The PDK used here is IHP SG13G2 with a modified .lib file: the timing, capacitance and power values were changed, while the .lef, .gds and wire RC files are unchanged. All results below are for the modified .lib, and differ from what the original PDK gives.

==> src/rtl/m_unit_if.sv <==
// M-unit request/response bundle between the execute stage and the multiply/divide unit.
// Latency: none, this is wiring only.
// Backpressure: none here; the unit stalls execute through m_unit_busy.
interface m_unit_if #(
  parameter int XLEN = 32
);
  logic            m_unit_start;
  logic            m_unit_kill;
  logic [2:0]      func3;
  logic [XLEN-1:0] op1;
  logic [XLEN-1:0] op2;
  logic [4:0]      rd;
  logic            m_unit_busy;
  logic            m_unit_ready;
  logic [XLEN-1:0] m_unit_result;
  logic            m_unit_wr;
  logic [4:0]      m_unit_dest;

  // Execute side drives the request and observes the result.
  modport master (
    output m_unit_start, m_unit_kill, func3, op1, op2, rd,
    input  m_unit_busy, m_unit_ready, m_unit_result, m_unit_wr, m_unit_dest
  );

  // The multiply/divide unit consumes the request and drives the result.
  modport slave (
    input  m_unit_start, m_unit_kill, func3, op1, op2, rd,
    output m_unit_busy, m_unit_ready, m_unit_result, m_unit_wr, m_unit_dest
  );
endinterface

==> src/rtl/m_unit.sv <==
// Iterative RV32M multiply/divide unit; optional single-cycle multiplier under M_UNIT_FAST_MUL_EN.
// Latency: 33 cycles accept-to-ready iterative, 1 for divide special cases, 2 for fast multiply.
// Backpressure: m_unit_busy stalls IF/ID/EX; starts while BUSY are ignored, kill aborts.
module m_unit #(
  parameter int XLEN = 32
) (
  input logic     clk,
  input logic     rst_n,
  m_unit_if.slave m_if
);

  typedef enum logic [1:0] {S_IDLE, S_BUSY, S_DONE} state_t;

  state_t              r_state;
  logic [4:0]          r_cnt;
  logic [2:0]          r_func3;
  logic [4:0]          r_rd;
  logic                r_neg;    // operand signs differ
  logic                r_sgn1;   // dividend sign, used for the remainder
  logic [2*XLEN-1:0]   r_acc;    // remainder:quotient or product:multiplier
  logic [XLEN-1:0]     r_den;    // divisor or multiplicand magnitude
  logic                r_ready;
  logic [XLEN-1:0]     r_result;
  logic                r_wr;
  logic [4:0]          r_dest;

  logic                w_sgn_op1, w_sgn_op2, w_s1, w_s2;
  logic [XLEN-1:0]     w_mag1, w_mag2;
  logic                w_div0, w_ovf, w_special, w_accept;
  logic [XLEN-1:0]     w_spec_res;
  logic [XLEN:0]       w_rem_sh;
  logic                w_ge;
  logic [XLEN-1:0]     w_sub;
  logic [XLEN:0]       w_sum;
  logic [2*XLEN-1:0]   w_div_nacc, w_mul_nacc, w_nacc, w_prod;
  logic [XLEN-1:0]     w_q, w_r, w_fin;

  // Operand decode for the op being offered this cycle.
  assign w_sgn_op1 = (m_if.func3 == 3'b001) || (m_if.func3 == 3'b010) ||
                     (m_if.func3 == 3'b100) || (m_if.func3 == 3'b110);
  assign w_sgn_op2 = (m_if.func3 == 3'b001) || (m_if.func3 == 3'b100) ||
                     (m_if.func3 == 3'b110);
  assign w_s1      = w_sgn_op1 & m_if.op1[XLEN-1];
  assign w_s2      = w_sgn_op2 & m_if.op2[XLEN-1];
  assign w_mag1    = w_s1 ? -m_if.op1 : m_if.op1;
  assign w_mag2    = w_s2 ? -m_if.op2 : m_if.op2;

  // Divide special cases resolve without iterating.
  assign w_div0     = m_if.func3[2] && (m_if.op2 == '0);
  assign w_ovf      = m_if.func3[2] && !m_if.func3[0] &&
                      (m_if.op1 == 32'h8000_0000) && (m_if.op2 == 32'hFFFF_FFFF);
  assign w_special  = w_div0 || w_ovf;
  assign w_spec_res = w_div0 ? (m_if.func3[1] ? m_if.op1 : '1)
                             : (m_if.func3[1] ? '0 : 32'h8000_0000);

  assign w_accept = m_if.m_unit_start && !m_if.m_unit_kill && (r_state != S_BUSY);

  // Restoring divide step: shift left, subtract divisor if it fits.
  assign w_rem_sh   = r_acc[2*XLEN-1:XLEN-1];
  assign w_ge       = (w_rem_sh >= {1'b0, r_den});
  assign w_sub      = w_rem_sh[XLEN-1:0] - r_den;
  assign w_div_nacc = w_ge ? {w_sub, r_acc[XLEN-2:0], 1'b1}
                           : {w_rem_sh[XLEN-1:0], r_acc[XLEN-2:0], 1'b0};

  // Shift-add multiply step: add multiplicand on LSB, shift right.
  assign w_sum      = {1'b0, r_acc[2*XLEN-1:XLEN]} + {1'b0, r_den};
  assign w_mul_nacc = r_acc[0] ? {w_sum, r_acc[XLEN-1:1]}
                               : {1'b0, r_acc[2*XLEN-1:XLEN], r_acc[XLEN-1:1]};
  assign w_nacc     = r_func3[2] ? w_div_nacc : w_mul_nacc;

  // Sign fix-up applied to the final iteration's value.
  assign w_q    = w_nacc[XLEN-1:0];
  assign w_r    = w_nacc[2*XLEN-1:XLEN];
  assign w_prod = r_neg ? -w_nacc : w_nacc;
  assign w_fin  = r_func3[2] ? (r_func3[1] ? (r_sgn1 ? -w_r : w_r) : (r_neg ? -w_q : w_q))
                             : ((r_func3[1:0] == 2'b00) ? w_prod[XLEN-1:0] : w_prod[2*XLEN-1:XLEN]);

`ifdef M_UNIT_FAST_MUL_EN
  logic signed [XLEN:0]     r_fa, r_fb;
  logic signed [2*XLEN-1:0] w_fa, w_fb, w_fprod;
  logic [XLEN-1:0]          w_fres;
  // 33-bit sign extension makes one signed multiply cover all four multiply forms.
  assign w_fa    = {{(XLEN-1){r_fa[XLEN]}}, r_fa};
  assign w_fb    = {{(XLEN-1){r_fb[XLEN]}}, r_fb};
  assign w_fprod = w_fa * w_fb;
  assign w_fres  = (r_func3[1:0] == 2'b00) ? w_fprod[XLEN-1:0] : w_fprod[2*XLEN-1:XLEN];

  // Capture sign-extended raw operands on accept.
  always_ff @(posedge clk or negedge rst_n) begin
    if (!rst_n) begin
      r_fa <= '0;
      r_fb <= '0;
    end else if (w_accept) begin
      r_fa <= {w_sgn_op1 & m_if.op1[XLEN-1], m_if.op1};
      r_fb <= {w_sgn_op2 & m_if.op2[XLEN-1], m_if.op2};
    end
  end
`endif

  // Stall covers the accept cycle of any op that will iterate.
  assign m_if.m_unit_busy   = (r_state == S_BUSY) || (w_accept && !w_special);
  // A kill landing in the DONE cycle suppresses the pulse already registered.
  assign m_if.m_unit_ready  = r_ready && !m_if.m_unit_kill;
  assign m_if.m_unit_wr     = r_wr && !m_if.m_unit_kill;
  assign m_if.m_unit_result = m_if.m_unit_kill ? '0 : r_result;
  assign m_if.m_unit_dest   = m_if.m_unit_kill ? '0 : r_dest;

  // Control FSM, datapath iteration and registered result outputs.
  always_ff @(posedge clk or negedge rst_n) begin
    if (!rst_n) begin
      r_state  <= S_IDLE;
      r_cnt    <= '0;
      r_func3  <= '0;
      r_rd     <= '0;
      r_neg    <= 1'b0;
      r_sgn1   <= 1'b0;
      r_acc    <= '0;
      r_den    <= '0;
      r_ready  <= 1'b0;
      r_result <= '0;
      r_wr     <= 1'b0;
      r_dest   <= '0;
    end else begin
      r_ready  <= 1'b0;
      r_result <= '0;
      r_wr     <= 1'b0;
      r_dest   <= '0;
      if (m_if.m_unit_kill) begin
        r_state <= S_IDLE;
      end else if (w_accept) begin
        r_func3 <= m_if.func3;
        r_rd    <= m_if.rd;
        r_neg   <= w_s1 ^ w_s2;
        r_sgn1  <= w_s1;
        r_cnt   <= '0;
        r_acc   <= {{XLEN{1'b0}}, w_mag1};
        r_den   <= w_mag2;
        if (w_special) begin
          r_state  <= S_DONE;
          r_ready  <= 1'b1;
          r_result <= w_spec_res;
          r_wr     <= (m_if.rd != 5'd0);
          r_dest   <= m_if.rd;
        end else begin
          r_state <= S_BUSY;
        end
      end else if (r_state == S_BUSY) begin
`ifdef M_UNIT_FAST_MUL_EN
        if (!r_func3[2]) begin
          r_state  <= S_DONE;
          r_ready  <= 1'b1;
          r_result <= w_fres;
          r_wr     <= (r_rd != 5'd0);
          r_dest   <= r_rd;
        end else
`endif
        begin
          r_acc <= w_nacc;
          r_cnt <= r_cnt + 5'd1;
          if (r_cnt == 5'd31) begin
            r_state  <= S_DONE;
            r_ready  <= 1'b1;
            r_result <= w_fin;
            r_wr     <= (r_rd != 5'd0);
            r_dest   <= r_rd;
          end
        end
      end else begin
        r_state <= S_IDLE;
      end
    end
  end

endmodule

==> src/flat_wrapper.sv <==
// flat-port wrapper written by rule: the top's interface ports become plain ports
module m_unit_flat 
#(
  parameter int XLEN = 32
)
  (clk, rst_n, m_if_m_unit_start, m_if_m_unit_kill, m_if_func3, m_if_op1, m_if_op2, m_if_rd, m_if_m_unit_busy, m_if_m_unit_ready, m_if_m_unit_result, m_if_m_unit_wr, m_if_m_unit_dest);
  m_unit_if #(.XLEN(XLEN)) m_if_i ();
  input logic clk;
  input logic rst_n;
  input wire logic [$bits(m_if_i.m_unit_start)-1:0] m_if_m_unit_start;
  input wire logic [$bits(m_if_i.m_unit_kill)-1:0] m_if_m_unit_kill;
  input wire logic [$bits(m_if_i.func3)-1:0] m_if_func3;
  input wire logic [$bits(m_if_i.op1)-1:0] m_if_op1;
  input wire logic [$bits(m_if_i.op2)-1:0] m_if_op2;
  input wire logic [$bits(m_if_i.rd)-1:0] m_if_rd;
  output wire logic [$bits(m_if_i.m_unit_busy)-1:0] m_if_m_unit_busy;
  output wire logic [$bits(m_if_i.m_unit_ready)-1:0] m_if_m_unit_ready;
  output wire logic [$bits(m_if_i.m_unit_result)-1:0] m_if_m_unit_result;
  output wire logic [$bits(m_if_i.m_unit_wr)-1:0] m_if_m_unit_wr;
  output wire logic [$bits(m_if_i.m_unit_dest)-1:0] m_if_m_unit_dest;
  assign m_if_i.m_unit_start = m_if_m_unit_start;
  assign m_if_i.m_unit_kill = m_if_m_unit_kill;
  assign m_if_i.func3 = m_if_func3;
  assign m_if_i.op1 = m_if_op1;
  assign m_if_i.op2 = m_if_op2;
  assign m_if_i.rd = m_if_rd;
  assign m_if_m_unit_busy = m_if_i.m_unit_busy;
  assign m_if_m_unit_ready = m_if_i.m_unit_ready;
  assign m_if_m_unit_result = m_if_i.m_unit_result;
  assign m_if_m_unit_wr = m_if_i.m_unit_wr;
  assign m_if_m_unit_dest = m_if_i.m_unit_dest;
  m_unit #(.XLEN(XLEN)) u_core (.clk(clk), .rst_n(rst_n), .m_if(m_if_i));
endmodule
==> config.mk <==
export PLATFORM = ihp-sg13g2
export DESIGN_NAME = m_unit_flat
export DESIGN_NICKNAME = d
export VERILOG_FILES = /design/src/rtl/m_unit_if.sv /design/src/rtl/m_unit.sv /design/src/flat_wrapper.sv
export SDC_FILE = /design/constraint.sdc
export NUM_CORES = 1
export LEC_CHECK = 0
export BUFFER_PORTS_ARGS = -buffer_cell sg13g2_buf_2
export CORE_MARGIN = 20
export CORE_UTILIZATION = 30
export CTS_CLUSTER_SIZE = 4
export DETAILED_ROUTE_END_ITERATION = 7
export HOLD_SLACK_MARGIN = 0.12
export LIB_FILES = /design/modified/sg13g2_stdcell_typ_1p20V_25C.lib
export SLEW_MARGIN = 30
export SYNTH_ARGS = -nofsm -noshare
export SYNTH_HDL_FRONTEND = slang
export SYNTH_SLANG_ARGS = --single-unit
==> constraint.sdc <==
create_clock -name clk -period 10.5 [get_ports clk]
set_input_delay 1.575 -clock clk [delete_from_list [all_inputs] [get_ports clk]]
set_output_delay 1.575 -clock clk [all_outputs]
set_load 0.02 [all_outputs]
==> ihp-sg13g2_excerpts/config.mk <==
# Some lines of ihp-sg13g2/config.mk
# The design's config.mk overrides what is set with ?=.
export DONT_USE_CELLS += \
sg13g2_lgcp_1 \
sg13g2_sighold \
sg13g2_slgcp_1 \
sg13g2_dfrbp_2
export MIN_ROUTING_LAYER    ?= Metal2
export MAX_ROUTING_LAYER    ?= Metal5
==> ihp-sg13g2_excerpts/tech.lef <==
# Some lines of ihp-sg13g2/lef/sg13g2_tech.lef
LAYER Metal1
  TYPE ROUTING ;
  DIRECTION HORIZONTAL ;
  PITCH 0.42 ;
  WIDTH 0.16 ;
END Metal1
LAYER Metal2
  TYPE ROUTING ;
  DIRECTION VERTICAL ;
  PITCH 0.48 ;
  WIDTH 0.20 ;
END Metal2
LAYER Metal3
  TYPE ROUTING ;
  DIRECTION HORIZONTAL ;
  PITCH 0.42 ;
  WIDTH 0.20 ;
END Metal3
LAYER Metal4
  TYPE ROUTING ;
  DIRECTION VERTICAL ;
  PITCH 0.48 ;
  WIDTH 0.20 ;
END Metal4
LAYER Metal5
  TYPE ROUTING ;
  DIRECTION HORIZONTAL ;
  PITCH 0.42 ;
  WIDTH 0.20 ;
END Metal5
# Some lines of ihp-sg13g2/lef/sg13g2_stdcell.lef
SITE CoreSite
  CLASS CORE ;
  SIZE 0.48 BY 3.78 ;
END CoreSite
==> ihp-sg13g2_excerpts/setRC.tcl <==
# Some lines of ihp-sg13g2/setRC.tcl
# kohm/um and pF/um, for estimates until the routed wires are extracted.
set_layer_rc -layer Metal2 -resistance 2.53519E-03 -capacitance 1.69121E-04
set_layer_rc -layer Metal3 -resistance 1.54329E-03 -capacitance 1.82832E-04
set_layer_rc -layer Metal4 -resistance 6.31424E-04 -capacitance 1.66454E-04
set_layer_rc -layer Metal5 -resistance 6.84051E-04 -capacitance 8.57431E-05
set_wire_rc -signal -resistance 2.07259E-03 -capacitance 1.73072E-04
set_wire_rc -clock -resistance 2.48603E-03 -capacitance 1.44812E-04
==> ihp-sg13g2_excerpts/modified/cells.lib <==
/* Modified .lib (not the original IHP SG13G2 values) */
/* An excerpt, not the whole library; the values are the modified ones that the flow read. It holds,
   for a selection of cell families, the type with the most total area after synthesis of the first
   run. It also covers part of the worst setup path after synthesis of the first run. Delay tables
   are given for some arcs of that path, cut to the rows and columns near its slews and loads. Where
   several tables fit an arc's edges, the slowest sets its delay; tables that set no delay on this
   path are left out. Further tables are examples, with their first few index points only. Other
   cells, attributes and tables are omitted. */
/* /design/modified/sg13g2_stdcell_typ_1p20V_25C.lib (modified) */
library (sg13g2_stdcell_typ_1p20V_25C) {
  delay_model : table_lookup;
  capacitive_load_unit (1,pf);
  leakage_power_unit : "1pW";
  time_unit : "1ns";
  voltage_unit : "1V";
  nom_voltage : 1.2;
  power_lut_template (POWER_7x7ds1) {
    variable_1 : input_transition_time;
    variable_2 : total_output_net_capacitance;
  }
  lu_table_template (TIMING_DELAY_7x7ds1) {
    variable_1 : input_net_transition;
    variable_2 : total_output_net_capacitance;
  }
  power_lut_template (passive_POWER_7x1ds1) {
    variable_1 : input_transition_time;
  }
  cell (sg13g2_a21oi_1) {
    area : 9.072;
    cell_leakage_power : 120.201;
    pin (Y) {
      direction : "output";
      function : "!((A1*A2)+B1)";
      max_capacitance : 0.3;
      timing () {
        related_pin : "B1";
        timing_sense : negative_unate;
        timing_type : combinational;
        when : "(A1 * !A2)";
        cell_fall (TIMING_DELAY_7x7ds1) {
          index_1 ("0.0966, 0.174, 0.3294");
          index_2 ("0.001, 0.0234, 0.039");
          values ( \
            "0.0563821, 0.154269, 0.202601", \
            "0.0712223, 0.198424, 0.255087", \
            "0.0903214, 0.264648, 0.337224" \
          );
        }
      }
    }
    pin (A1) {
      direction : "input";
      capacitance : 0.00427977;
    }
    pin (A2) {
      direction : "input";
      capacitance : 0.00433028;
    }
    pin (B1) {
      direction : "input";
      capacitance : 0.00408717;
    }
  }
  cell (sg13g2_and2_1) {
    area : 9.072;
    cell_leakage_power : 176.141;
    pin (X) {
      direction : "output";
      function : "(A*B)";
      max_capacitance : 0.3;
    }
    pin (A) {
      direction : "input";
      capacitance : 0.00340703;
    }
    pin (B) {
      direction : "input";
      capacitance : 0.0033984;
    }
  }
  cell (sg13g2_and4_1) {
    area : 14.5152;
    pin (X) {
      direction : "output";
      function : "(A*B*C*D)";
      max_capacitance : 0.3;
      timing () {
        related_pin : "D";
        timing_sense : positive_unate;
        timing_type : combinational;
        cell_rise (TIMING_DELAY_7x7ds1) {
          index_1 ("0.0966, 0.174, 0.3294");
          index_2 ("0.001, 0.0234");
          values ( \
            "0.234667, 0.351187", \
            "0.263406, 0.381391", \
            "0.30759, 0.42937" \
          );
        }
      }
    }
    pin (A) {
      direction : "input";
      capacitance : 0.00317549;
    }
    pin (B) {
      direction : "input";
      capacitance : 0.00334436;
    }
    pin (C) {
      direction : "input";
      capacitance : 0.00333819;
    }
    pin (D) {
      direction : "input";
      capacitance : 0.00334886;
    }
  }
  cell (sg13g2_buf_1) {
    area : 7.2576;
    cell_leakage_power : 76.1187;
    pin (X) {
      direction : "output";
      function : "A";
      max_capacitance : 0.3;
    }
    pin (A) {
      direction : "input";
      capacitance : 0.00215022;
    }
  }
  cell (sg13g2_buf_2) {
    area : 9.072;
    pin (X) {
      direction : "output";
      function : "A";
      max_capacitance : 0.6;
      timing () {
        related_pin : "A";
        timing_sense : positive_unate;
        timing_type : combinational;
        cell_fall (TIMING_DELAY_7x7ds1) {
          index_1 ("0.0186, 0.0966");
          index_2 ("0.001, 0.0468");
          values ( \
            "0.0671525, 0.134825", \
            "0.107062, 0.176164" \
          );
        }
      }
    }
    pin (A) {
      direction : "input";
      capacitance : 0.0024883;
    }
  }
  cell (sg13g2_dfrbpq_1) {
    area : 48.9888;
    cell_leakage_power : 551.357;
    pin (Q) {
      direction : "output";
      function : "IQ";
      max_capacitance : 0.3;
      timing () {
        related_pin : "CLK";
        timing_sense : non_unate;
        timing_type : rising_edge;
        cell_rise (TIMING_DELAY_7x7ds1) {
          index_1 ("0.0186, 0.0966");
          index_2 ("0.001, 0.0234");
          values ( \
            "0.135991, 0.192754", \
            "0.168678, 0.225941" \
          );
        }
      }
    }
    pin (CLK) {
      direction : "input";
      capacitance : 0.00354519;
      internal_power () {
        rise_power (passive_POWER_7x1ds1) {
          index_1 ("0.0186, 0.0966, 0.174");
          values ( \
            "0.0156865, 0.0151379, 0.0151754" \
          );
        }
      }
    }
    pin (D) {
      direction : "input";
      capacitance : 0.00181711;
    }
    pin (RESET_B) {
      direction : "input";
      capacitance : 0.00651092;
    }
    ff (IQ,IQN) {
      clear : "RESET_B'";
      clocked_on : "CLK";
      next_state : "D";
    }
  }
  cell (sg13g2_inv_1) {
    area : 5.4432;
    cell_leakage_power : 45.9923;
    pin (Y) {
      direction : "output";
      function : "!(A)";
      max_capacitance : 0.3;
      timing () {
        related_pin : "A";
        timing_sense : negative_unate;
        timing_type : combinational;
        cell_rise (TIMING_DELAY_7x7ds1) {
          index_1 ("0.0186, 0.0966");
          index_2 ("0.001, 0.0234");
          values ( \
            "0.0292019, 0.120554", \
            "0.0565634, 0.180878" \
          );
        }
      }
    }
    pin (A) {
      direction : "input";
      capacitance : 0.00364166;
    }
  }
  cell (sg13g2_mux2_1) {
    area : 18.144;
    cell_leakage_power : 335.021;
    pin (X) {
      direction : "output";
      function : "(!S*A0)+(S*A1)";
      max_capacitance : 0.3;
      timing () {
        related_pin : "A0";
        timing_sense : positive_unate;
        timing_type : combinational;
        cell_rise (TIMING_DELAY_7x7ds1) {
          index_1 ("0.0186, 0.0966");
          index_2 ("0.001, 0.0234, 0.039");
          values ( \
            "0.112756, 0.213546, 0.276899", \
            "0.163441, 0.264706, 0.328197" \
          );
        }
      }
    }
    pin (A0) {
      direction : "input";
      capacitance : 0.00322544;
    }
    pin (A1) {
      direction : "input";
      capacitance : 0.00334615;
    }
    pin (S) {
      direction : "input";
      capacitance : 0.00585836;
    }
  }
  cell (sg13g2_nand2_1) {
    area : 7.2576;
    cell_leakage_power : 91.8075;
    pin (Y) {
      direction : "output";
      function : "!(A*B)";
      max_capacitance : 0.3;
      timing () {
        related_pin : "B";
        timing_sense : negative_unate;
        timing_type : combinational;
        cell_fall (TIMING_DELAY_7x7ds1) {
          index_1 ("0.0186, 0.0966, 0.174");
          index_2 ("0.001, 0.0234");
          values ( \
            "0.0343597, 0.125612", \
            "0.0585005, 0.161759", \
            "0.0724918, 0.192432" \
          );
        }
      }
      internal_power () {
        related_pin : "B";
        rise_power (POWER_7x7ds1) {
          index_1 ("0.0186, 0.0966");
          index_2 ("0.001, 0.0234");
          values ( \
            "0.00249359, 0.0026822", \
            "0.00229858, 0.00250818" \
          );
        }
      }
    }
    pin (A) {
      direction : "input";
      capacitance : 0.00352083;
    }
    pin (B) {
      direction : "input";
      capacitance : 0.00363331;
    }
  }
  cell (sg13g2_nor2_1) {
    area : 7.2576;
    cell_leakage_power : 88.7281;
    pin (Y) {
      direction : "output";
      function : "!(A+B)";
      max_capacitance : 0.3;
    }
    pin (A) {
      direction : "input";
      capacitance : 0.00285824;
    }
    pin (B) {
      direction : "input";
      capacitance : 0.00274392;
    }
  }
  cell (sg13g2_nor4_1) {
    area : 10.8864;
    pin (Y) {
      direction : "output";
      function : "!(A+B+C+D)";
      max_capacitance : 0.3;
      timing () {
        related_pin : "D";
        timing_sense : negative_unate;
        timing_type : combinational;
        cell_rise (TIMING_DELAY_7x7ds1) {
          index_1 ("0.0186, 0.0966, 0.174");
          index_2 ("0.001, 0.0234");
          values ( \
            "0.0826876, 0.395193", \
            "0.111059, 0.424746", \
            "0.133095, 0.456184" \
          );
        }
      }
    }
    pin (A) {
      direction : "input";
      capacitance : 0.00280754;
    }
    pin (B) {
      direction : "input";
      capacitance : 0.00282282;
    }
    pin (C) {
      direction : "input";
      capacitance : 0.00279399;
    }
    pin (D) {
      direction : "input";
      capacitance : 0.00266263;
    }
  }
  cell (sg13g2_nor4_2) {
    area : 21.7728;
    pin (Y) {
      direction : "output";
      function : "!(A+B+C+D)";
      max_capacitance : 0.6;
      timing () {
        related_pin : "D";
        timing_sense : negative_unate;
        timing_type : combinational;
        cell_rise (TIMING_DELAY_7x7ds1) {
          index_1 ("0.0186, 0.0966, 0.174");
          index_2 ("0.001, 0.0468");
          values ( \
            "0.0722284, 0.3943", \
            "0.100383, 0.424016", \
            "0.121116, 0.45569" \
          );
        }
      }
    }
    pin (A) {
      direction : "input";
      capacitance : 0.00541335;
    }
    pin (B) {
      direction : "input";
      capacitance : 0.00537413;
    }
    pin (C) {
      direction : "input";
      capacitance : 0.00533174;
    }
    pin (D) {
      direction : "input";
      capacitance : 0.00520193;
    }
  }
  cell (sg13g2_o21ai_1) {
    area : 9.072;
    cell_leakage_power : 191.226;
    pin (Y) {
      direction : "output";
      function : "!((A1+A2)*B1)";
      max_capacitance : 0.3;
      timing () {
        related_pin : "A1";
        timing_sense : negative_unate;
        timing_type : combinational;
        cell_rise (TIMING_DELAY_7x7ds1) {
          index_1 ("0.0186, 0.0966, 0.174");
          index_2 ("0.001, 0.0234, 0.039");
          values ( \
            "0.0608258, 0.203501, 0.301195", \
            "0.086767, 0.232989, 0.330942", \
            "0.103634, 0.258226, 0.356537" \
          );
        }
      }
      internal_power () {
        related_pin : "B1";
        rise_power (POWER_7x7ds1) {
          index_1 ("0.0186, 0.0966, 0.174");
          index_2 ("0.001, 0.0234");
          values ( \
            "0.00181245, 0.00236207", \
            "0.00164831, 0.00210947", \
            "0.001807, 0.00195466" \
          );
        }
      }
    }
    pin (A1) {
      direction : "input";
      capacitance : 0.00441673;
    }
    pin (A2) {
      direction : "input";
      capacitance : 0.00437619;
    }
    pin (B1) {
      direction : "input";
      capacitance : 0.00420462;
    }
  }
  cell (sg13g2_or2_1) {
    area : 9.072;
    cell_leakage_power : 86.1713;
    pin (X) {
      direction : "output";
      function : "(A+B)";
      max_capacitance : 0.3;
      timing () {
        related_pin : "B";
        timing_sense : positive_unate;
        timing_type : combinational;
        cell_fall (TIMING_DELAY_7x7ds1) {
          index_1 ("0.0186, 0.0966");
          index_2 ("0.001, 0.0234");
          values ( \
            "0.0851561, 0.149287", \
            "0.116797, 0.181785" \
          );
        }
      }
    }
    pin (A) {
      direction : "input";
      capacitance : 0.0033575;
    }
    pin (B) {
      direction : "input";
      capacitance : 0.00312408;
    }
  }
  cell (sg13g2_xnor2_1) {
    area : 14.5152;
    cell_leakage_power : 282.412;
    pin (Y) {
      direction : "output";
      function : "!(A^B)";
      max_capacitance : 0.3;
      timing () {
        related_pin : "A";
        timing_sense : non_unate;
        timing_type : combinational;
        cell_rise (TIMING_DELAY_7x7ds1) {
          index_1 ("0.0186, 0.0966");
          index_2 ("0.001, 0.0234, 0.039");
          values ( \
            "0.0636434, 0.218106, 0.323326", \
            "0.0958672, 0.255742, 0.361388" \
          );
        }
      }
    }
    pin (A) {
      direction : "input";
      capacitance : 0.00517205;
    }
    pin (B) {
      direction : "input";
      capacitance : 0.00468125;
    }
  }
}
(results with the modified .lib)
Yosys cells after proc, flatten, opt, wreduce, memory -nomap -nowiden
Index checks and enable logic that the tools add are counted.

Register bits: 152. Bits in latches: 0. RAM bits: 0. ROM bits: 0. Logic and storage cells: 106. Memories kept: 0.

$add $sub $neg: 8. $mul: 0. Divide/modulo/power cells: 0. Magnitude comparators: 1. Equality and inequality tests: 10. Shifts and indexed selects: 0. Multiplexer cells: 45. Bitwise logic cells: 4. Reduce and logical (&&, ||, !) cells: 26.

Operator list (number): $mux W32 (16); $mux W64 (6); $neg A32 Y32 (4); $eq A32 B32 Y1 const B (2); $neg A64 Y64 (1); $mux W5 (8); $add A32 B32 Y33 (1); $ge A33 B32 Y1 (1); $logic_not A32 Y1 (1); $sub A32 B32 Y32 (1); $mux W1 (10); $mux W2 (5); $reduce_bool A5 Y1 (2); $logic_and A1 B1 Y1 (9); $logic_or A1 B1 Y1 (7); $eq A3 B3 Y1 const B (2); $add A5 B1 Y5 const B (1); $eq A5 B5 Y1 const B (1); $ne A4 B3 Y1 const B (1); $reduce_and A2 Y1 (2); $eq A3 B1 Y1 const B (1); $eq A3 B2 Y1 const B (1); $logic_not A1 Y1 (3); $and A1 B1 Y1 (2); 6 further kinds (6).

Logic depth before layout (Yosys ltp)
Gate-level depths: netlist of the first run.

Depth in word-level cells: 11. Mapped depth: 27.

Worst setup path before layout of the first run
OpenSTA, ideal clock, no wires.

Path kind: input -> output. Start: input port m_if_op2[1]. End: output port m_if_m_unit_busy. Arrival: 4536 ps. Slack: 4389 ps. Stages: 19. Path buffers: 3. Cells stage by stage: buf_2 > nor4_1 > and4_1 > nand4_1 > nor4_2 > nand4_1 > nor4_1 > nand2b_1 > or2_1 > buf_2 > nor4_1 > nor2b_1 > nand2b_1 > or2_1 > buf_2 > nor4_2 > a21oi_1 > nand2_1 > nand2_1.

Word-level cells in the longest chain between the ends: 6. Elaborated cells between the ends (all ways): 8. Those cells by class: 1 x eq/ne; 7 x reduce/logical.

Ends and longest elaborated chain: start: declaration (RTL line flat_wrapper.sv:14) `input wire logic [$bits(m_if_i.op2)-1:0] m_if_op2;`; $eq A32 B32 Y1 / $logic_not A32 Y1 (equally long branches) (RTL line m_unit.sv:51, m_unit.sv:49); $logic_and A1 B1 Y1 (on tied branches) (RTL line m_unit.sv:51, m_unit.sv:49); $logic_or A1 B1 Y1 * (RTL line m_unit.sv:52) `assign w_special = w_div0 || w_ovf;`; $logic_not A1 Y1 * (RTL line m_unit.sv:101) `assign m_if.m_unit_busy = (r_state == S_BUSY) || (w_accept && !w_special);`; $logic_and A1 B1 Y1 * (RTL line m_unit.sv:101); $logic_or A1 B1 Y1 * (RTL line m_unit.sv:101); end: declaration (RTL line flat_wrapper.sv:16) `output wire logic [$bits(m_if_i.m_unit_busy)-1:0] m_if_m_unit_busy;`.

Mark *: on every way between the ends. The rest lies on a longest branch, timed or not.

Worst setup path in the final report of the first run
Ends and elaborated chain as after synthesis.

Use of the excerpt's cells after synthesis of the first run
Instances and area: dfrbpq_1 (number 152, total area 7446.3 µm²); o21ai_1 (number 352, total area 3193.3 µm²); nand2_1 (number 364, total area 2641.8 µm²); buf_1 (number 287, total area 2082.9 µm²); xnor2_1 (number 130, total area 1887.0 µm²); nor2_1 (number 207, total area 1502.3 µm²); a21oi_1 (number 144, total area 1306.4 µm²); mux2_1 (number 70, total area 1270.1 µm²); nor4_1 (number 49, total area 533.4 µm²); buf_2 (number 50, total area 453.6 µm²); inv_1 (number 83, total area 451.8 µm²); and2_1 (number 49, total area 444.5 µm²); or2_1 (number 48, total area 435.5 µm²); and4_1 (number 20, total area 290.3 µm²); nor4_2 (number 6, total area 130.6 µm²); other types (23) (number 763, total area 8607.6 µm²); total (number 2774, total area 32677.4 µm²).

Worst setup path after synthesis of the first run, arc by arc
OpenSTA, ideal clock, no wires.

Path kind: input -> output. Input arrival: 1.5750 ns.

Arcs: buf_2 (timing arc A to X, transitions fall to fall, slew at the input 0.0000 ns, fanout 5, load capacitance 0.0188 pF, cell delay 0.0838 ns); nor4_1 (timing arc A to Y, transitions fall to rise, slew at the input 0.0451 ns, fanout 3, load capacitance 0.0097 pF, cell delay 0.2650 ns); and4_1 (timing arc D to X, transitions rise to rise, slew at the input 0.2592 ns, fanout 3, load capacitance 0.0104 pF, cell delay 0.3381 ns); nand4_1 (timing arc D to Y, transitions rise to fall, slew at the input 0.0971 ns, fanout 3, load capacitance 0.0116 pF, cell delay 0.1904 ns); nor4_2 (timing arc D to Y, transitions fall to rise, slew at the input 0.1597 ns, fanout 4, load capacitance 0.0145 pF, cell delay 0.2151 ns); nand4_1 (timing arc D to Y, transitions rise to fall, slew at the input 0.2253 ns, fanout 3, load capacitance 0.0088 pF, cell delay 0.1974 ns); nor4_1 (timing arc D to Y, transitions fall to rise, slew at the input 0.1395 ns, fanout 2, load capacitance 0.0067 pF, cell delay 0.2040 ns); nand2b_1 (timing arc B to Y, transitions rise to fall, slew at the input 0.2138 ns, fanout 2, load capacitance 0.0065 pF, cell delay 0.1104 ns); or2_1 (timing arc B to X, transitions fall to fall, slew at the input 0.0721 ns, fanout 1, load capacitance 0.0024 pF, cell delay 0.1110 ns); buf_2 (timing arc A to X, transitions fall to fall, slew at the input 0.0271 ns, fanout 4, load capacitance 0.0133 pF, cell delay 0.0897 ns); nor4_1 (timing arc C to Y, transitions fall to rise, slew at the input 0.0371 ns, fanout 2, load capacitance 0.0050 pF, cell delay 0.1751 ns); nor2b_1 (timing arc B_N to Y, transitions rise to rise, slew at the input 0.1700 ns, fanout 2, load capacitance 0.0067 pF, cell delay 0.1847 ns); nand2b_1 (timing arc B to Y, transitions rise to fall, slew at the input 0.0868 ns, fanout 2, load capacitance 0.0065 pF, cell delay 0.0825 ns); or2_1 (timing arc B to X, transitions fall to fall, slew at the input 0.0568 ns, fanout 1, load capacitance 0.0024 pF, cell delay 0.1048 ns); buf_2 (timing arc A to X, transitions fall to fall, slew at the input 0.0268 ns, fanout 6, load capacitance 0.0228 pF, cell delay 0.1037 ns); nor4_2 (timing arc C to Y, transitions fall to rise, slew at the input 0.0523 ns, fanout 3, load capacitance 0.0117 pF, cell delay 0.1928 ns); a21oi_1 (timing arc B1 to Y, transitions rise to fall, slew at the input 0.1873 ns, fanout 2, load capacitance 0.0062 pF, cell delay 0.1031 ns); nand2_1 (timing arc B to Y, transitions fall to rise, slew at the input 0.1014 ns, fanout 2, load capacitance 0.0081 pF, cell delay 0.0776 ns); nand2_1 (timing arc B to Y, transitions rise to fall, slew at the input 0.0636 ns, fanout 1, load capacitance 0.0200 pF, cell delay 0.1316 ns).

Arrival: 4.5357 ns. Required time: 8.9250 ns. Slack: 4.3893 ns.

(results with the modified .lib)
==> out/results.tsv, run 1 <==
stage	metric	value	unit
synth	avgSynthCellArea	11.8	um2
outcome	status	finished, violations left	
worst_setup_path	critical_path.max_stage_delay	370	ps
die	core_area	0.107	mm2
clocking	clock_latency	340	ps
finish	final_area	0.0348	mm2
pwr	power.leakage	5.95	uW
worst_setup_path	r2r_cells	18	
finish	seqCellArea	0.00745	mm2
hold_path	hold_path.class	reg2reg	
placed_design	pre_cts_ws	3660	ps
timing	skew	28.9	ps
global_routing	grt_pass1_wl	134000	um
synth	netlist-cell-type-count	38	
die	die_y	370	um
worst_setup_path	cp-startpoint	m_if_op2[1]	
global_routing	track_usage	8.25	%
job	cap_viol_max_count	0	
clocking	holdBufCountCts	0	
worst_setup_path	critPathArrivalTime	5200	ps
pwr	finalPower	4930	uW
route	wl_per_cell	31.4	um
worst_setup_path	setup.worst_path.class	in2out	
worst_setup_path	cp_common_cell	nor4_1	
synth	ys.flop_type	dfrbpq_1	
finish	layout.nets	2900	
timing	worstMarginPinSlew	1300	ps
route	vias	19767	
pwr	clkPwrFrac	21.9	%
synth	synth_area	0.0327	mm2
timing	setup_slack	3730	ps
pwr	vdd_drop_max	0.00255	V
synth	synth_area_leader_cell	dfrbpq_1	
pwr	p_per_area	142	mW/mm2
global_routing	grt_max_degree	17	
pwr	swShare	36.0	%
clocking	h-tree-depth	5	
worst_setup_path	cp_cell_sequence	buf_2, nor4_1, and4_1, nand4_1, nor4_2, nand4_1, nor4_1, nand2b_1, or2_1, nor4_1, nor2b_1, nand2b_1, or2_1, nor4_2, a21oi_1, nand2_1, nand2_1, buf_2	
clocking	cts_buffers	49	
finish	drive_gt1_share	6.50	%
synth	synth_common_cells	nand2_1, o21ai_1, buf_1	
worst_setup_path	path_buf_inv	2	
global_routing	grt_pass1_vias	18939	
finish	n_antenna_cell	0	
timing	period_share	64.5	%
worst_setup_path	crit_cells	18	
finish	area_growth	6.50	%
route	drc_errors	0	
worst_setup_path	worstPathMaxFanout	6	
placed_design	hpwl	72500	um
clocking	post-cts-setup-buffers	0	
pwr	comb_power_share	48.3	%
placed_design	gp_congestion	0.503	
timing	hold_viol_final	0	
worst_setup_path	r2r_slack	4460	ps
global_routing	overflow	0	
clocking	cts_tree	built	
timing	setup_viol	0	
synth	yosysWarnings	1	
placed_design	portBuffers	115	
die	nWellTaps	0	
worst_setup_path	crit_slowest_cell	and4_1	
synth	synth.most_common_cell	nand2_1	
global_routing	antenna_found_initial	0	
synth	synth-seq-cells	152	
pwr	intPower	3150	uW
worst_setup_path	start_kind	input pin	
synth	yosys-top-cells-area	dfrbpq_1, o21ai_1, nand2_1	
placed_design	place_area	0.0325	mm2
worst_setup_path	r2r_end	u_core.r_result[30]$_DFF_PN0_	
synth	yosysSeqAreaShare	22.8	%
timing	hold_ws	272	ps
worst_setup_path	cp.required	8930	ps
clocking	root_buffer	buf_16	
timing	drv_fanout	1	
clocking	clk_pin_slew	20	ps
die	pin_count	116	
worst_setup_path	r2r-start	u_core.r_acc[50]$_DFFE_PN0P_	
finish	multiInputGateArea	0.0218	mm2
worst_setup_path	crit_family	simple AND/OR/NAND/NOR gates	
worst_setup_path	crit_end	m_if_m_unit_busy	
outcome	violations	max-fanout violations	
timing	rsz0062_at_grt	false	
route	drtAntennaViolNets	0	
finish	fillers	7268	
pwr	seq_power_share	29.8	%
timing	tns	0	ps
die	initial_core_util	30.5	%
die	dieArea	0.137	mm2
synth	netlist_instances	2774	
route	first_pass_iters	5	
timing	slew_violations	0	
die	die_width	370	um
route	via_per_inst	6.98	
route	totalWireLength	88800	um
synth	syn_nets	2850	
timing	post-route-min-period	6770	ps
timing	max_freq	0.148	GHz
clocking	cts.sinks	152	
synth	synth_top_area_share	22.8	%
clocking	clockBufferDepth	3	
die	row_count	86	
pwr	p_switching	1780	uW
clocking	cts_resized	0	
timing	maxSlewHeadroom	48.3	%
worst_setup_path	cp-end-kind	output port	
route	drt_iter0_markers	1354	
==> worst register-to-register path, stage by stage, from the launching register on <==
cell and delay, ps:
dfrbpq_1 190, buf_1 180, nor2b_1 260, nor3_1 150, nor3_2 210, a221oi_1 200, nor4_1 1040, a21o_1 560
nand2_1 360, and4_1 280, nor4_1 550, nand4_1 540, nand2b_2 260, nor4_2 310, nand3_1 240, o21ai_1 170
or3_1 130, and4_1 230, a221oi_1 110
==> power groups by stage <==
stage | clock network (uW) | logic (uW) | registers [uW]
after global routing | 1110 | 2560 | 1490
after global placement | 0 | 2310 | 1480
after detailed placement | 0 | 2320 | 1480
final | 1080 | 2380 | 1470
after CTS | 1080 | 2330 | 1470
after floorplan | 0 | 2020 | 1380
==> layout make-up <==
class                           count  share of cell area, %
Inverter                           89                   1.42
Clock inverter                      8                  0.125
Timing Repair Buffer              361                   8.13
Multi-Input combinational cell   2171                   62.5
Clock buffer                       49                   6.39
Sequential cell                   152                   21.4
==> cells in the final DEF, fill, tap and decap left out, types with 66 or more instances in the layout <==
cell      count
xor2_1       66
nor2b_1      84
xnor2_1     130
buf_2       115
nor3_1       85
o21ai_1     352
nor2_1      207
a221oi_1     68
buf_1       246
nand2_1     364
nand2b_1     71
nand3_1     107
mux2_1       70
a21oi_1     144
dfrbpq_1    152
inv_1        91
==> per-stage QoR <==
step / instances / util (%)
floorplan: 2774 / -
global placement: 2773 / 30.4
detailed placement: 2773 / 30.4
CTS: 2830 / 32.5
global route: 2830 / 32.5
finish: 2830 / 32.5
==> kinds of logic after synthesis <==
kind of cell	share of synthesized area (%)
xor gates and xnor gates	8.71
AOI/OAI and AO/OA	20.6
and+or+nand+nor	33.4
buffers and inverters	10.6
DFF	22.8
muxes	3.89
==> metal layers <==
metal / vias up / global-route usage (%) / routed length [um]
Metal5: - / 0 / 125
Metal4: 20 / 0.135 / 5100
Metal3: 771 / 13.9 / 41600
Metal1: 9674 / - / -
Metal2: 9302 / 19.5 / 42000
==> registers in the layout (all words and copies together), names as in the netlist <==
register	cells
u_core.r_acc	64
u_core.r_rd	5
u_core.r_wr	1
u_core.r_func3	3
u_core.r_dest	5
u_core.r_cnt	5
u_core.r_neg	1
u_core.r_den	32
u_core.r_ready	1
u_core.r_result	32
u_core.r_sgn1	1
u_core.r_state	2
==> worst min-delay path by stage <==
| stage | startpoint | to | slack [ps] | cells past startpoint |
|---|---|---|---|---|
| 2_1_floorplan | u_core.r_cnt[3]$_DFFE_PN0P_ | u_core.r_cnt[3]$_DFFE_PN0P_ | 250 | 1 |
| 3_3_place_gp | u_core.r_cnt[3]$_DFFE_PN0P_ | u_core.r_cnt[3]$_DFFE_PN0P_ | 260 | 1 |
| 3_5_place_dp | u_core.r_acc[29]$_DFFE_PN0P_ | u_core.r_acc[29]$_DFFE_PN0P_ | 270 | 2 |
| 4_1_cts | u_core.r_acc[29]$_DFFE_PN0P_ | u_core.r_acc[29]$_DFFE_PN0P_ | 270 | 2 |
| 5_1_grt | u_core.r_func3[0]$_DFFE_PN0P_ | u_core.r_func3[0]$_DFFE_PN0P_ | 290 | 2 |
| 6_report | u_core.r_acc[9]$_DFFE_PN0P_ | u_core.r_acc[9]$_DFFE_PN0P_ | 270 | 2 |
No activity file was read; power rests on OpenSTA's default activity.
==> run 2, diff against run 1 <==
Clock period 10.5 ns to 6.5 ns, I/O delays scaled along.
(results with the modified .lib)
==> run 2 against run 1 <==
The flow still finishes with violations (max-fanout violations). Power is 61% higher. Sequential share of layout area about the same. Non-clock buffer count grew 10. Clock power grew 61%.
==> out/results.tsv, run 2 (synthesis results as in run 1) <==
stage	metric	value	unit
finish	largest_reg_flops	64	
finish	largest_register	u_core.r_acc	
worst_setup_path	r2r_slack	1220	ps
placed_design	portBuffers	115	
hold_path	hold_end	u_core.r_den[24]$_DFFE_PN0P_	
timing	hold_viol_final	0	
pwr	finalPower	7950	uW
timing	worstMarginPinSlew	937	ps
route	metal2_length	41700	um
die	core_area	0.107	mm2
die	row_count	86	
die	die_width	370	um
route	via_per_inst	6.99	
clocking	h-tree-depth	5	
die	pin_count	116	
global_routing	overflow	0	
clocking	post-cts-setup-buffers	0	
clocking	clk_pin_slew	20	ps
worst_setup_path	critPathArrivalTime	4750	ps
worst_setup_path	cp.required	5520	ps
global_routing	grt_pass1_wl	133000	um
finish	area_growth	6.72	%
finish	drive_gt1_share	6.48	%
route	drt_iter0_markers	1368	
worst_setup_path	setup.worst_path.class	in2out	
timing	post-route-min-period	5720	ps
hold_path	hold_path.class	reg2reg	
finish	fillers	7239	
placed_design	hpwl	73200	um
finish	final_common_cell	nand2_1	
timing	hold_ws	255	ps
die	nWellTaps	0	
job	cap_viol_max_count	0	
pwr	p_per_area	228	mW/mm2
clocking	clockBufferDepth	3	
clocking	cts_buffers	49	
timing	maxSlewHeadroom	62.6	%
clocking	clock_latency	340	ps
route	totalWireLength	89000	um
timing	skew	28.7	ps
timing	max_freq	0.175	GHz
route	wl_per_cell	31.3	um
clocking	root_buffer	buf_16	
timing	rsz0062_at_grt	false	
worst_setup_path	r2r-start	u_core.r_den[19]$_DFFE_PN0P_	
finish	layout.nets	2910	
pwr	vdd_drop_max	0.0124	V
die	dieArea	0.137	mm2
route	first_pass_iters	5	
timing	period_share	88.1	%
clocking	cts_resized	0	
placed_design	gp_congestion	0.509	
route	drtAntennaViolNets	0	
worst_setup_path	start_kind	input pin	
finish	mostFrequentLayoutCells	nand2_1, o21ai_1, buf_1	
outcome	status	finished, violations left	
global_routing	track_usage	8.22	%
global_routing	antenna_found_initial	0	
timing	tns	0	ps
timing	slew_violations	0	
worst_setup_path	r2r_cells	17	
pwr	power.leakage	5.95	uW
global_routing	grt_max_degree	17	
hold_path	hp-start	u_core.r_den[24]$_DFFE_PN0P_	
outcome	violations	max-fanout violations	
placed_design	dp.cells	2783	
worst_setup_path	cp-end-kind	output port	
finish	n_antenna_cell	0	
route	dr_wl_metal4	5410	um
finish	fin_cells	2840	
route	drc_errors	0	
worst_setup_path	r2r_end	u_core.r_result[30]$_DFF_PN0_	
die	die_y	370	um
finish	top_regs	u_core.r_acc x64, u_core.r_den x32, u_core.r_result x32	
clocking	cts.sinks	152	
route	vias	19852	
route	route.metal3.wl	41700	um
hold_path	holdPathStages	2	
finish	fin_util	32.5	%
die	initial_core_util	30.5	%
timing	setup_viol	0	
timing	drv_fanout	1	
worst_setup_path	worstPathMaxFanout	6	
clocking	cts_tree	built	
global_routing	grt_pass1_vias	18785	
clocking	holdBufCountCts	0	
[run 2: worst max-delay path: stages]
cell	delay [ps]
buf_2	90
nor4_1	330
and4_1	380
nand4_1	230
nor4_2	260
nand4_1	330
nor4_1	260
nand2b_1	130
or2_1	160
nor4_1	220
nor2b_1	200
nand2b_1	100
or2_1	220
nor4_2	340
a21oi_1	160
nand2_1	130
nand2_1	90
buf_2	140
[run 2: final cells by class]
class	instances	area, um2	share of cell area [%]
clock buffers	49	2220	6.37
clock inverters	8	43.5	0.125
flip-flops and latches	152	7450	21.4
repair buffers	371	2900	8.32
multi-input cells	2171	21800	62.4
inverters	89	495	1.42
[run 2: how the worst max path moves through the flow]
stage / slack, ps / startpoint / endpoint
global placement: 840 / m_if_op2[1] / m_if_m_unit_busy
detailed placement: 800 / m_if_op2[1] / m_if_m_unit_busy
floorplan: 1590 / m_if_op2[1] / m_if_m_unit_busy
global route: 390 / m_if_op2[1] / m_if_m_unit_busy
CTS: 770 / m_if_op2[1] / m_if_m_unit_busy
finish: 780 / m_if_op2[1] / m_if_m_unit_busy
[run 2: report_power, final]
| part | total (uW) | internal (uW) | switching (uW) |
|---|---|---|---|
| clock network | 1740 | 1290 | 442 |
| registers | 2370 | 2180 | 192 |
| logic | 3840 | 1630 | 2210 |
| total | 7950 | 5100 | 2840 |
[run 2: metal layers]
| metal | GRT usage, % | up-vias | part of all wire, % |
|---|---|---|---|
| Metal1 | - | 9695 | - |
| Metal2 | 19.2 | 9359 | 47 |
| Metal3 | 14.0 | 791 | 47 |
| Metal4 | 0.117 | 7 | 6.1 |
| Metal5 | 0 | - | 0.16 |
[run 2: stage by stage]
stage / setup slack (ps) / area (um2)
floorplan: 1590 / 32700
CTS: 772 / 34900
global route: 388 / 34900
finish: 776 / 34900
detailed placement: 800 / 32600
global placement: 843 / 32600
==> run 3, diff against run 2 <==
Settings changed: BUFFER_PORTS_ARGS -buffer_cell sg13g2_buf_2 to unset, DONT_BUFFER_PORTS set to 1, SKIP_CTS_REPAIR_TIMING set to 1.
(results with the modified .lib)
==> run 3 against run 2 <==
The flow still finishes with violations (max-fanout violations). Worst setup slack better by 74 ps. Design area shrank 3.5%. Core utilization fell by 1.2 points. Flip-flop and latch count did not move. Wire length is 0.18% lower. Register-to-register slack about the same. Global-route usage hardly changed.
==> out/results.tsv, run 3 (synthesis results as in run 1) <==
stage	metric	value	unit
outcome	status	finished, violations left	
outcome	violations	max-fanout violations	
worst_setup_path	crit_slowest_cell	and4_1	
die	pin_count	116	
route	first_pass_iters	5	
die	row_count	86	
finish	n_antenna_cell	0	
worst_setup_path	setup.worst_path.class	in2out	
worst_setup_path	cp_cell_sequence	nor4_1, and4_1, nand4_1, nor4_2, nand4_1, nor4_1, nand2b_1, or2_1, nor4_1, nor2b_1, nand2b_1, or2_1, nor4_2, a21oi_1, nand2_1, nand2_1	
placed_design	gp_congestion	0.512	
pwr	finalPower	7970	uW
worst_setup_path	cp-end-kind	output port	
die	die_width	370	um
clocking	cts.sinks	152	
route	dr_wl_metal4	5740	um
die	die_y	370	um
route	wl_per_cell	32.9	um
worst_setup_path	start_kind	input pin	
timing	tns	0	ps
die	initial_core_util	30.5	%
timing	skew	22.6	ps
timing	max_freq	0.177	GHz
pwr	vdd_drop_max	0.00712	V
timing	setup_viol	0	
worst_setup_path	cp.required	5520	ps
clocking	clockBufferDepth	3	
job	cap_viol_max_count	0	
route	drtAntennaViolNets	0	
route	vias	19588	
hold_path	hold_path.class	reg2reg	
placed_design	portBuffers	0	
worst_setup_path	critical_path.max_stage_delay	390	ps
finish	layout.nets	2767	
finish	fin_util	31.4	%
die	dieArea	0.137	mm2
timing	maxSlewHeadroom	61.6	%
clocking	h-tree-depth	5	
worst_setup_path	critPathArrivalTime	4680	ps
finish	seqCellArea	0.00745	mm2
die	nWellTaps	0	
timing	post-route-min-period	5650	ps
route	drc_errors	0	
clocking	cts_tree	built	
placed_design	hpwl	70600	um
finish	fillers	7273	
global_routing	antenna_found_initial	0	
route	metal2_length	41800	um
finish	multiInputGateArea	0.0218	mm2
route	totalWireLength	88800	um
worst_setup_path	cp_common_cell	nor4_1	
worst_setup_path	path_buf_inv	0	
clocking	clock_latency	340	ps
finish	final_common_cell	nand2_1	
timing	period_share	86.9	%
timing	worstMarginPinSlew	962	ps
finish	area_growth	2.93	%
route	via_per_inst	7.26	
clocking	cts_buffers	49	
clocking	clk_pin_slew	20	ps
timing	hold_viol_final	0	
route	route.metal3.wl	41000	um
finish	top_regs	u_core.r_acc x64, u_core.r_den x32, u_core.r_result x32	
global_routing	overflow	0	
global_routing	track_usage	8.23	%
pwr	power.leakage	6.05	uW
global_routing	grt_max_degree	153	
finish	largest_reg_flops	64	
worst_setup_path	worstPathMaxFanout	6	
timing	rsz0062_at_grt	false	
die	core_area	0.107	mm2
finish	largest_register	u_core.r_acc	
pwr	p_per_area	237	mW/mm2
route	drt_iter0_markers	1226	
timing	slew_violations	0	
timing	drv_fanout	1	
finish	drive_gt1_share	2.63	%
finish	mostFrequentLayoutCells	nand2_1, o21ai_1, buf_1	
clocking	root_buffer	buf_16	
global_routing	grt_pass1_wl	132000	um
global_routing	grt_pass1_vias	18437	
worst_setup_path	crit_family	simple AND/OR/NAND/NOR gates	
[run 3: worst register-to-register path: cells and delay by family (launching register included)]
kind             cells  stage delay (ps)
AO/OA/AOI/OAI        8             2400
multiplexers         1              360
flip-flops           1              280
AND/OR/NAND/NOR      8             2140
[run 3: area by class of cell]
type | count | share of cell area [%]
multi-input cells | 2171 | 64.7
flip-flops and latches | 152 | 22.1
clock buffers | 49 | 6.61
repair buffers | 228 | 4.95
inverters | 89 | 1.47
clock inverters | 8 | 0.129
[run 3: routing by layer]
| layer | up-vias | track usage (%) | part of all wire, % |
|---|---|---|---|
| Metal5 | - | 0 | 0.24 |
| Metal4 | 20 | 0.283 | 6.5 |
| Metal3 | 800 | 13.8 | 46 |
| Metal2 | 9365 | 19.3 | 47 |
| Metal1 | 9403 | - | - |
[run 3: stage by stage]
step           instance area (um2)  std cells  worst slack, ps  hold slack [ps]
6_report                     33600       2697              850              261
4_1_cts                      33600       2697              846              260
5_1_grt                      33600       2697              421              274
3_5_place_dp                 31400       2640              853              254
3_3_place_gp                 31400       2640              938              248
2_1_floorplan                32700       2774             1590              247
[run 3: power by group]
| part | switching, uW | total (uW) | internal (uW) |
|---|---|---|---|
| registers | 191 | 2370 | 2180 |
| clock network | 477 | 1780 | 1290 |
| logic | 2200 | 3820 | 1620 |
[run 3: final timing paths]
check | startpoint | endpoint | slack [ps] | cells past startpoint
min | u_core.r_den[7]$_DFFE_PN0P_ | u_core.r_den[7]$_DFFE_PN0P_ | 260 | 2
max | m_if_op2[1] | m_if_m_unit_busy | 850 | 16
max reg2reg | u_core.r_den[0]$_DFFE_PN0P_ | u_core.r_result[30]$_DFF_PN0_ | 1210 | 17
min in group asynchronous | rst_n | u_core.r_result[23]$_DFF_PN0_ | 760 | 0
max in group asynchronous | rst_n | u_core.r_den[14]$_DFFE_PN0P_ | 5530 | 0
min reg2reg | u_core.r_den[7]$_DFFE_PN0P_ | u_core.r_den[7]$_DFFE_PN0P_ | 260 | 2
